===== src/rtl/hot_topk_pkg.sv =====
// Shared types and widths for the hot-address top-K tracker.
// The entry struct uses the package widths; the top's ADDR_SIZE/CNT_SIZE must match them.
package hot_topk_pkg;

    localparam int TOPK_ADDR_SIZE = 22;
    localparam int TOPK_CNT_SIZE  = 32;

    typedef struct packed {
        logic                      valid;
        logic [TOPK_ADDR_SIZE-1:0] addr;
        logic [TOPK_CNT_SIZE-1:0]  cnt;
    } topk_entry_t;

    typedef enum logic [0:0] {
        IDLE = 1'b0,
        SEND = 1'b1
    } dump_state_e;

    function automatic logic [TOPK_CNT_SIZE-1:0] cnt_max(
        input logic [TOPK_CNT_SIZE-1:0] a,
        input logic [TOPK_CNT_SIZE-1:0] b
    );
        return (a > b) ? a : b;
    endfunction

endpackage


===== src/rtl/hot_topk_dump.sv =====
// Snapshot registers and valid/ready drain FSM for the top-K table.
// Outputs are registered and loaded from the snapshot on each accepted beat.
import hot_topk_pkg::*;

module hot_topk_dump #(
    parameter int K         = 8,
    parameter int ADDR_SIZE = TOPK_ADDR_SIZE,
    parameter int CNT_SIZE  = TOPK_CNT_SIZE,
    parameter int RANK_SIZE = $clog2(K)
) (
    input  logic                 clk,
    input  logic                 rst,
    input  logic                 dump_req,
    input  topk_entry_t          live_tbl [K],
    input  logic [RANK_SIZE:0]   live_count,
    output logic                 out_valid,
    input  logic                 out_ready,
    output logic [ADDR_SIZE-1:0] out_addr,
    output logic [CNT_SIZE-1:0]  out_cnt,
    output logic [RANK_SIZE-1:0] out_rank,
    output logic                 out_last,
    output logic                 dump_busy
);

    localparam int RW = RANK_SIZE + 1;

    dump_state_e          state_r, state_s;
    topk_entry_t          snap_r [K];
    logic [RANK_SIZE:0]   snap_count_r;
    logic [RANK_SIZE-1:0] idx_r, idx_s;
    logic                 load_s;
    logic                 out_valid_r, out_valid_s;
    logic [ADDR_SIZE-1:0] out_addr_r, out_addr_s;
    logic [CNT_SIZE-1:0]  out_cnt_r, out_cnt_s;
    logic                 out_last_r, out_last_s;

    // State, index and registered stream outputs.
    always_ff @(posedge clk) begin
        if (rst) begin
            state_r     <= IDLE;
            idx_r       <= '0;
            out_valid_r <= 1'b0;
            out_addr_r  <= '0;
            out_cnt_r   <= '0;
            out_last_r  <= 1'b0;
        end else begin
            state_r     <= state_s;
            idx_r       <= idx_s;
            out_valid_r <= out_valid_s;
            out_addr_r  <= out_addr_s;
            out_cnt_r   <= out_cnt_s;
            out_last_r  <= out_last_s;
        end
    end

    // Snapshot capture; holds the pre-update live table of the request cycle.
    always_ff @(posedge clk) begin
        if (rst) begin
            for (int i = 0; i < K; i++) begin
                snap_r[i] <= '0;
            end
            snap_count_r <= '0;
        end else if (load_s) begin
            snap_r       <= live_tbl;
            snap_count_r <= live_count;
        end else begin
            snap_r       <= snap_r;
            snap_count_r <= snap_count_r;
        end
    end

    // Next state and next output beat.
    always_comb begin
        state_s     = state_r;
        idx_s       = idx_r;
        load_s      = 1'b0;
        out_valid_s = out_valid_r;
        out_addr_s  = out_addr_r;
        out_cnt_s   = out_cnt_r;
        out_last_s  = out_last_r;
        case (state_r)
            IDLE: begin
                if (dump_req && (live_count != RW'(0))) begin
                    state_s     = SEND;
                    load_s      = 1'b1;
                    idx_s       = '0;
                    out_valid_s = live_tbl[0].valid;
                    out_addr_s  = live_tbl[0].addr;
                    out_cnt_s   = live_tbl[0].cnt;
                    out_last_s  = (live_count == RW'(1));
                end else begin
                    out_valid_s = 1'b0;
                end
            end
            SEND: begin
                if (out_valid_r && out_ready) begin
                    if (out_last_r) begin
                        state_s     = IDLE;
                        idx_s       = '0;
                        out_valid_s = 1'b0;
                        out_addr_s  = '0;
                        out_cnt_s   = '0;
                        out_last_s  = 1'b0;
                    end else begin
                        idx_s       = idx_r + RANK_SIZE'(1);
                        out_valid_s = snap_r[idx_s].valid;
                        out_addr_s  = snap_r[idx_s].addr;
                        out_cnt_s   = snap_r[idx_s].cnt;
                        out_last_s  = ({1'b0, idx_s} == (snap_count_r - RW'(1)));
                    end
                end else begin
                    state_s = SEND;
                end
            end
            default: begin
                state_s     = IDLE;
                out_valid_s = 1'b0;
            end
        endcase
    end

    assign out_valid = out_valid_r;
    assign out_addr  = out_addr_r;
    assign out_cnt   = out_cnt_r;
    assign out_rank  = idx_r;
    assign out_last  = out_last_r;
    assign dump_busy = (state_r != IDLE);

endmodule


===== src/rtl/hot_addr_topk.sv =====
// Sorted top-K table of the hottest sketch addresses, updated one input per cycle,
// with a snapshot drain port. Never back-pressures the sketch.
import hot_topk_pkg::*;

module hot_addr_topk #(
    parameter int K         = 8,
    parameter int ADDR_SIZE = TOPK_ADDR_SIZE,
    parameter int CNT_SIZE  = TOPK_CNT_SIZE,
    parameter int RANK_SIZE = $clog2(K)
) (
    input  logic                 clk,
    input  logic                 rst,
    input  logic                 input_valid,
    input  logic [ADDR_SIZE-1:0] input_addr,
    input  logic [CNT_SIZE-1:0]  input_cnt,
    input  logic                 clear_req,
    input  logic                 dump_req,
    output logic                 out_valid,
    input  logic                 out_ready,
    output logic [ADDR_SIZE-1:0] out_addr,
    output logic [CNT_SIZE-1:0]  out_cnt,
    output logic [RANK_SIZE-1:0] out_rank,
    output logic                 out_last,
    output logic                 dump_busy,
    output logic [RANK_SIZE:0]   table_count
);

    localparam int RW = RANK_SIZE + 1;
    localparam logic [RANK_SIZE:0] K_CNT = RW'(K);

    topk_entry_t         tbl_r [K];
    topk_entry_t         tbl_s [K];
    logic [RANK_SIZE:0]  count_r, count_s;
    logic                hit_s;
    logic [RANK_SIZE:0]  hit_idx_s;
    logic [CNT_SIZE-1:0] stored_cnt_s;
    logic [CNT_SIZE-1:0] new_cnt_s;
    logic [RANK_SIZE:0]  pos_s;
    logic                promote_s;
    topk_entry_t         new_entry_s;

    // Hit search, merged count and target position among the other valid entries.
    always_comb begin
        hit_s     = 1'b0;
        hit_idx_s = '0;
        for (int i = 0; i < K; i++) begin
            hit_idx_s = (tbl_r[i].valid && (tbl_r[i].addr == input_addr)) ? RW'(i) : hit_idx_s;
            hit_s     = hit_s | (tbl_r[i].valid && (tbl_r[i].addr == input_addr));
        end
        stored_cnt_s = tbl_r[hit_idx_s[RANK_SIZE-1:0]].cnt;
        new_cnt_s    = hit_s ? cnt_max(stored_cnt_s, input_cnt) : input_cnt;
        // ">=" keeps incumbents ahead of an equal newcomer.
        pos_s = '0;
        for (int i = 0; i < K; i++) begin
            pos_s = pos_s + ((tbl_r[i].valid && (tbl_r[i].cnt >= new_cnt_s) &&
                              !(hit_s && (hit_idx_s == RW'(i)))) ? RW'(1) : RW'(0));
        end
        promote_s   = hit_s && (pos_s < hit_idx_s);
        new_entry_s = '{valid: 1'b1, addr: input_addr, cnt: new_cnt_s};
    end

    // Next live table: shift-down insert, in-place hit update, or clear.
    always_comb begin
        for (int i = 0; i < K; i++) begin
            if (clear_req) begin
                tbl_s[i] = '0;
            end else if (!input_valid) begin
                tbl_s[i] = tbl_r[i];
            end else if (hit_s && promote_s) begin
                if (RW'(i) == pos_s) begin
                    tbl_s[i] = new_entry_s;
                end else if ((RW'(i) > pos_s) && (RW'(i) <= hit_idx_s)) begin
                    tbl_s[i] = tbl_r[(i > 0) ? i - 1 : 0];
                end else begin
                    tbl_s[i] = tbl_r[i];
                end
            end else if (hit_s) begin
                tbl_s[i] = (RW'(i) == hit_idx_s) ? new_entry_s : tbl_r[i];
            end else if (pos_s < K_CNT) begin
                if (RW'(i) == pos_s) begin
                    tbl_s[i] = new_entry_s;
                end else if (RW'(i) > pos_s) begin
                    tbl_s[i] = tbl_r[(i > 0) ? i - 1 : 0];
                end else begin
                    tbl_s[i] = tbl_r[i];
                end
            end else begin
                tbl_s[i] = tbl_r[i];
            end
        end
        if (clear_req) begin
            count_s = '0;
        end else if (input_valid && !hit_s && (pos_s < K_CNT) && (count_r < K_CNT)) begin
            count_s = count_r + RW'(1);
        end else begin
            count_s = count_r;
        end
    end

    // Live table registers.
    always_ff @(posedge clk) begin
        if (rst) begin
            for (int i = 0; i < K; i++) begin
                tbl_r[i] <= '0;
            end
            count_r <= '0;
        end else begin
            tbl_r   <= tbl_s;
            count_r <= count_s;
        end
    end

    hot_topk_dump #(
        .K         (K),
        .ADDR_SIZE (ADDR_SIZE),
        .CNT_SIZE  (CNT_SIZE),
        .RANK_SIZE (RANK_SIZE)
    ) u_dump (
        .clk        (clk),
        .rst        (rst),
        .dump_req   (dump_req),
        .live_tbl   (tbl_r),
        .live_count (count_r),
        .out_valid  (out_valid),
        .out_ready  (out_ready),
        .out_addr   (out_addr),
        .out_cnt    (out_cnt),
        .out_rank   (out_rank),
        .out_last   (out_last),
        .dump_busy  (dump_busy)
    );

    assign table_count = count_r;

endmodule

===== config.mk =====
export PLATFORM = asap7
export DESIGN_NAME = hot_addr_topk
export DESIGN_NICKNAME = d
export VERILOG_FILES = /design/src/rtl/hot_topk_pkg.sv /design/src/rtl/hot_topk_dump.sv /design/src/rtl/hot_addr_topk.sv
export SDC_FILE = /design/constraint.sdc
export NUM_CORES = 2
export LEC_CHECK = 0
export ABC_AREA = 1
export BUFFER_PORTS_ARGS = -buffer_cell BUFx2_ASAP7_75t_R
export CAP_MARGIN = 20
export CORE_MARGIN = 0.5
export CORE_UTILIZATION = 64
export CORNER = BC
export DETAILED_ROUTE_END_ITERATION = 10
export PLACE_DENSITY_LB_ADDON = 0.12
export SLEW_MARGIN = 20
export SYNTH_ARGS = -nofsm -noshare
export SYNTH_HDL_FRONTEND = slang
export SYNTH_SLANG_ARGS = --single-unit

===== constraint.sdc =====
# times in ps, capacitances in fF
create_clock -name clk -period 1830 [get_ports clk]
set_clock_uncertainty 20 [all_clocks]
set_input_delay 366 -clock clk [delete_from_list [all_inputs] [get_ports clk]]
set_output_delay 366 -clock clk [all_outputs]
set_load 5 [all_outputs]

# Word level (Yosys, flattened, before mapping)
# Index checks and enable logic that the tools add are counted.
word_totals:
  ff_bits: 948
  wordCells: 337
op_classes:
  n_eq_ne: 48
  addsub: 10
  n_lt_le_gt_ge: 28
  muxes: 109
  reduce_logical: 76
  bitwise: 10
ops:
  columns: ["op", "n"]
  rows:
  - ["$mux 55", 63]
  - ["$bmux 55 s3", 2]
  - ["$ge 32x32->1", 8]
  - ["$mux 32", 7]
  - ["$eq 22x22->1", 8]
  - ["$mux 22", 3]
  - ["$pmux 32 s2", 1]
  - ["$logic_and 1x1->1", 46]
  - ["$ne 3x1->1 const B", 15]
  - ["$pmux 22 s2", 1]
  - ["$reduce_and 5->1", 7]
  - ["$gt 32x32->1", 1]
  - ["$reduce_bool 4->1", 8]
  - ["$mux 3", 7]
  - ["$mux 1", 19]
  - ["$add 4x1->4", 4]
  - ["$eq 3x4->1 const A", 4]
  - ["$gt 3x4->1 const A", 4]
  - ["$eq 3x3->1 const A", 4]
  - ["$eq 3x3->1 const B", 4]
  - ["$le 3x3->1 const A", 4]
  - ["$logic_not 1->1", 9]
  - ["$eq 2x4->1 const A", 2]
  - ["$ge 4x4->1 const B", 2]
  - ["other kinds (32)", 48]

# Longest topological paths before layout
depth:
  word_depth: 33
  mapped_depth: 62
  ltp_nobuf: 56

# Hierarchy
# A second synthesis with hierarchy kept.
hier_totals:
  cells_unflattened: 9590
  area_unflattened_um2: 1119.671
modules_own_cells:
  columns: ["mod", "area_each_um2", "instances", "seq_area_each_um2", "cells_per_inst"]
  rows:
  - ["hot_addr_topk", 752.095, 1, 129.470, 6805]
  - ["hot_topk_dump", 367.576, 1, 146.966, 2785]

# Worst setup path after synthesis
# OpenSTA, ideal clock, no wires.
synth_path:
  kind: "input -> register"
  start: "in input_addr[10]"
  end: "reg tbl_r[106] in the netlist's numbering"
  setup_slack_ps: 316.0
  stages: 57
  t_arrival_ps: 1478.6
  setup_ps: 15.4
  path_buffers: 7
  cell_sequence: "BUFx3 BUFx6f NAND2x1 INVx1 NOR2x1 NAND2x1 NOR2x1 NAND3x1 NOR2x1 NAND2x1 NAND2x1 OAI21x1 NOR2x2 BUFx4f AOI21x1 NAND3x1 AOI21x1 INVx2 [21 not listed] FAx1 INVx1 FAx1 INVx1 FAx1 FAx1 INVx1 OAI21x1 NAND2x1 AOI21x1 OAI21x1 NAND2x2 AOI21x1 INVx1 NAND2x1 BUFx2 NOR2x1 NOR2x1"
synth_between:
  elab_chain_cells: 32
  elab_cells_between_ends: 119
synth_rtl:
  columns: ["item", "line_no", "source"]
  rows:
  - ["start: declaration", "hot_addr_topk.sv:14", "input logic [ADDR_SIZE-1:0] input_addr,"]
  - ["$eq 22x22->1", "hot_addr_topk.sv:47, hot_addr_topk.sv:48", null]
  - ["$logic_and 1x1->1", "hot_addr_topk.sv:47, hot_addr_topk.sv:48", null]
  - ["$mux 1", "hot_addr_topk.sv:47", "hit_idx_s = (tbl_r[i].valid && (tbl_r[i].addr == input_addr)) ? RW'(i) : hit_idx_s;"]
  - ["$mux 2 (2 in a row)", "hot_addr_topk.sv:47", null]
  - ["$mux 3 (4 in a row)", "hot_addr_topk.sv:47", null]
  - ["$not 3->4 (implied by the code)", "hot_addr_topk.sv:50", "stored_cnt_s = tbl_r[hit_idx_s[RANK_SIZE-1:0]].cnt;"]
  - ["$bmux 55 s3", "hot_addr_topk.sv:50", null]
  - ["$mux 32 (implied by the code) (2 in a row)", "hot_addr_topk.sv:50", null]
  - ["[8 not listed]", null, null]
  - ["$add 2x1->3", "hot_addr_topk.sv:55", "pos_s = pos_s + ((tbl_r[i].valid && (tbl_r[i].cnt >= new_cnt_s) &&"]
  - ["$add 3x1->4", "hot_addr_topk.sv:55", null]
  - ["$add 4x1->4 (4 in a row)", "hot_addr_topk.sv:55", null]
  - ["$lt 4x3->1 / $eq 3x4->1 (equally long branches)", "hot_addr_topk.sv:58, hot_addr_topk.sv:70, hot_addr_topk.sv:80", null]
  - ["$logic_and 1x1->1 / $mux 55 (equally long branches)", "hot_addr_topk.sv:58, hot_addr_topk.sv:80", null]
  - ["$logic_and 1x1->1 / $mux 55 (equally long branches)", "hot_addr_topk.sv:69, hot_addr_topk.sv:79", null]
  - ["$ne 3x1->1 (no line) (tied with other cells)", null, null]
  - ["$reduce_and 5->1 (no line) / $mux 55 (equally long branches)", null, null]
  - ["end signal: assignment", "hot_addr_topk.sv:108", "tbl_r <= tbl_s;"]
  - ["end: declaration", "hot_addr_topk.sv:31", "topk_entry_t tbl_r [K];"]
# Parallel ways exist; a longest one is shown, timed or not. The select of a mux whose other input is x is not followed.
# A chain may end at the register's enable or synchronous reset.

# Worst setup path after layout
layout_path:
  start: "in input_addr[17]"
  end: "reg tbl_r[93] in the netlist's numbering"
# Same word-level chain as after synthesis.

==> metrics <==
syn nets approximately 9600; NumNets Final 9248; n_diodes 0; Worst path max stage delay 50 ps; Rel. slew slack between 10 and 15%; Reg power frac between 40 and 50%; CP max-delay cell INVx1; site row count roughly 150; RSZ-0062 raised after global routing no; largest net degree at the start of global routing 103; Synth-to-Final Area Change 1.276%; crit start category primary input; Max clock buf depth 3; R2R setup slack 416 ps; main flop type after synthesis DFFHQNx1; register bit count reported by yosys 948; Post-Route WL 34380 um; post-DR vias/cell 8.961; Clock Latency Late Sink around 94 ps; PwrDens 1806 nW/um2; vias in the first global route between 70000 and 80000; DR pass1 iterations 4; reg2reg path depth 55; I/O pin count between 100 and 150; GRT overflow 0; Iteration-0 DRC Markers 2010; Leak 694.7 nW; fraction of power spent switching nets 32.51%; Total Routing Usage GR 22.70%; starting density of the core 64.49%; CORE AREA approximately 1700 um2; CP startpoint input_addr[17]; hpwl dp 25220 um; mean post-synth cell area 0.1132 um2; Final Hold Fails 0; Synthesis Warnings 1; clock power share approximately 33%; crit path to tbl_r[93]$_SDFFE_PP0P_; Slew Limit Fails 0; residual DRC count 0; minimum clock period 1703 ps; Netlist cell types 44; Fill cells just over 9000; Hold-fix buffers, CTS 0; setup bufs post-CTS 0; Design Power 1.968 mW; CP endpoint kind flip-flop; Slew @ Worst Pin 274.5 ps; GP Congestion between 0.6 and 0.7; register area share after synthesis 25.69%; Required @ worst endpoint 1885 ps; worst r2r src tbl_r[329]$_SDFFE_PP0P_; die height 42.01 um; asr flop ratio synth 0%; routed via count 86060; Port Buf Inserts 123; clock tree from TritonCTS done; clock slew at reported path FFs 16 ps; die area 1764 um2; Post-Syn Instances 9503; Int Power ~1.3 mW; Synth Cell Area 1076 um2; reg2reg end tbl_r[93]$_SDFFE_PP0P_; CTS sink cnt roughly 950; Peak VDD IR 0.001159 V; drt wl/cell ~3.6 um; CTS Buf Count 51; fin crit share 93.06%; Resized Gates After CTS 0; Detail Route Antenna Nets 0; Setup TNS 0 ps; CP max FO 21; max-cap viol count 0; run status complete, no violations; Hold WC Path Type flip-flop to flip-flop; crit path kind primary input to flip-flop; clk root buf BUFx8; Logic pwr share around 23%; Die Width 42.01 um; CP dominant cell by count NOR2x1; CP Data Arrival Time 1758 ps; H-tree levels 2; Net Sw Power 639.7 uW; Setup-failing EPs final 0; maximum clock rate 0.5872 GHz; layout cell share with drive strength beyond 1 15.25%; first-pass GRT wire length between 40000 and 50000 um
[power by group through the flow]
stage / Clock (mW) / Combinational, mW / Sequential (mW)
final: 0.642 / 0.454 / 0.872
after global routing: 0.657 / 0.465 / 0.872
after CTS: 0.635 / 0.444 / 0.872
after detailed placement: 0 / 0.442 / 0.898
after global placement: 0 / 0.439 / 0.897
after floorplan: 0 / 0.384 / 0.882
[flip-flops by register name, indices dropped and copies added, names as in the netlist]
register and cells:
u_dump.dump_busy 1, tbl_r 440, u_dump.snap_r 440, table_count 4, u_dump.out_rank 3, u_dump.snap_count_r 4, u_dump.out_addr 22, u_dump.out_cnt 32
u_dump.out_valid 1, u_dump.out_last 1
[kinds of logic after synthesis]
| group | after synthesis | share of synthesized area (%) |
|---|---|---|
| flops | 948 | 25.69 |
| fa+ha+maj | 19 | 0.2588 |
| buf+inv | 1750 | 9.499 |
| xor+xnor | 97 | 1.446 |
| compound gates | 3039 | 31.69 |
| simple gates | 3650 | 31.41 |
[cell usage after synthesis, drive strengths merged, types with 70 or more instances]
master / number / share of area, %
OA21: 393 / 3.7
AOI22: 84 / 1.1
AO21: 642 / 5.2
DFFHQN: 948 / 26
NOR2: 1405 / 11
BUF: 746 / 5.4
AND2: 257 / 2.1
NAND3: 162 / 2.4
OAI21: 702 / 7.6
INV: 1004 / 4.1
OAI22: 99 / 1.3
AOI21: 815 / 8.8
XOR2: 74 / 1.1
AND3: 70 / 0.57
NAND2: 1606 / 13
[cell type report]
cell class | count | area, um2 | share of cell area (%)
flip-flops and latches | 948 | 276.4 | 25.36
repair buffers | 374 | 35.60 | 3.267
inverters | 1004 | 44.50 | 4.083
multi-input cells | 6805 | 698.1 | 64.05
clock buffers | 76 | 20.54 | 1.885
well taps | 378 | 11.02 | 1.011
clock inverters | 19 | 3.718 | 0.3411
[layout by cell type, fill, tap and decap left out, drive strengths merged, types with 39 or more instances in the layout]
cell type	Yosys	routed
NAND2	1606	1606
OA21	393	393
NOR2	1405	1405
AO32	65	65
AO21	642	642
INV	1004	1016
AOI22	84	84
NAND3	162	162
OAI22	99	99
AO221	69	69
XOR2	74	74
OA211	58	58
BUF	746	450
DFFHQN	948	948
OA22	39	39
AO22	49	49
OAI21	702	702
AOI21	815	815
AND2	257	257
NOR3	58	58
AND3	70	70
[worst min-delay path by stage]
| stage | from | end | cells past startpoint |
|---|---|---|---|
| floorplan | u_dump.snap_r[15]$_SDFFE_PP0P_ | u_dump.snap_r[15]$_SDFFE_PP0P_ | 1 |
| global placement | u_dump.snap_r[15]$_SDFFE_PP0P_ | u_dump.snap_r[15]$_SDFFE_PP0P_ | 1 |
| detailed placement | u_dump.snap_r[31]$_SDFFE_PP0P_ | u_dump.snap_r[31]$_SDFFE_PP0P_ | 1 |
| CTS | u_dump.snap_r[16]$_SDFFE_PP0P_ | u_dump.snap_r[16]$_SDFFE_PP0P_ | 1 |
| global route | u_dump.snap_r[384]$_SDFFE_PP0P_ | u_dump.snap_r[384]$_SDFFE_PP0P_ | 1 |
| finish | u_dump.snap_r[16]$_SDFFE_PP0P_ | u_dump.snap_r[16]$_SDFFE_PP0P_ | 1 |
[metal layers]
metal  wire [um]  part of all wire, %  GRT usage, %
M2         10850                   32         50.74
M3         15510                   45         43.23
M4          6738                   20         12.63
M5          1189                  3.5         4.859
M6            89                 0.26        0.2764
M7             0                    0             0
[stage by stage]
step           utilization [%]  setup WS [ps]  instance area [um2]  hold slack (ps)  std cells
2_1_floorplan                -          316.0                 1076            13.77       9503
3_5_place_dp             63.74          84.24                 1064            14.89       9503
4_1_cts                  65.19          178.0                 1088            15.07       9598
3_3_place_gp             63.69          93.16                 1063            14.50       9499
6_report                 65.31          127.0                 1090            14.80       9604
5_1_grt                  65.31          102.4                 1090            16.21       9604
[worst max-delay path, delay by kind of cell]
kind                       cells  cell delay (ps)
and+or+nand+nor               28              588
buffers and inverters         12              307
AOI/OAI and AO/OA             12              246
adders and majority gates      4              159
(Power assumes the default switching activity.)
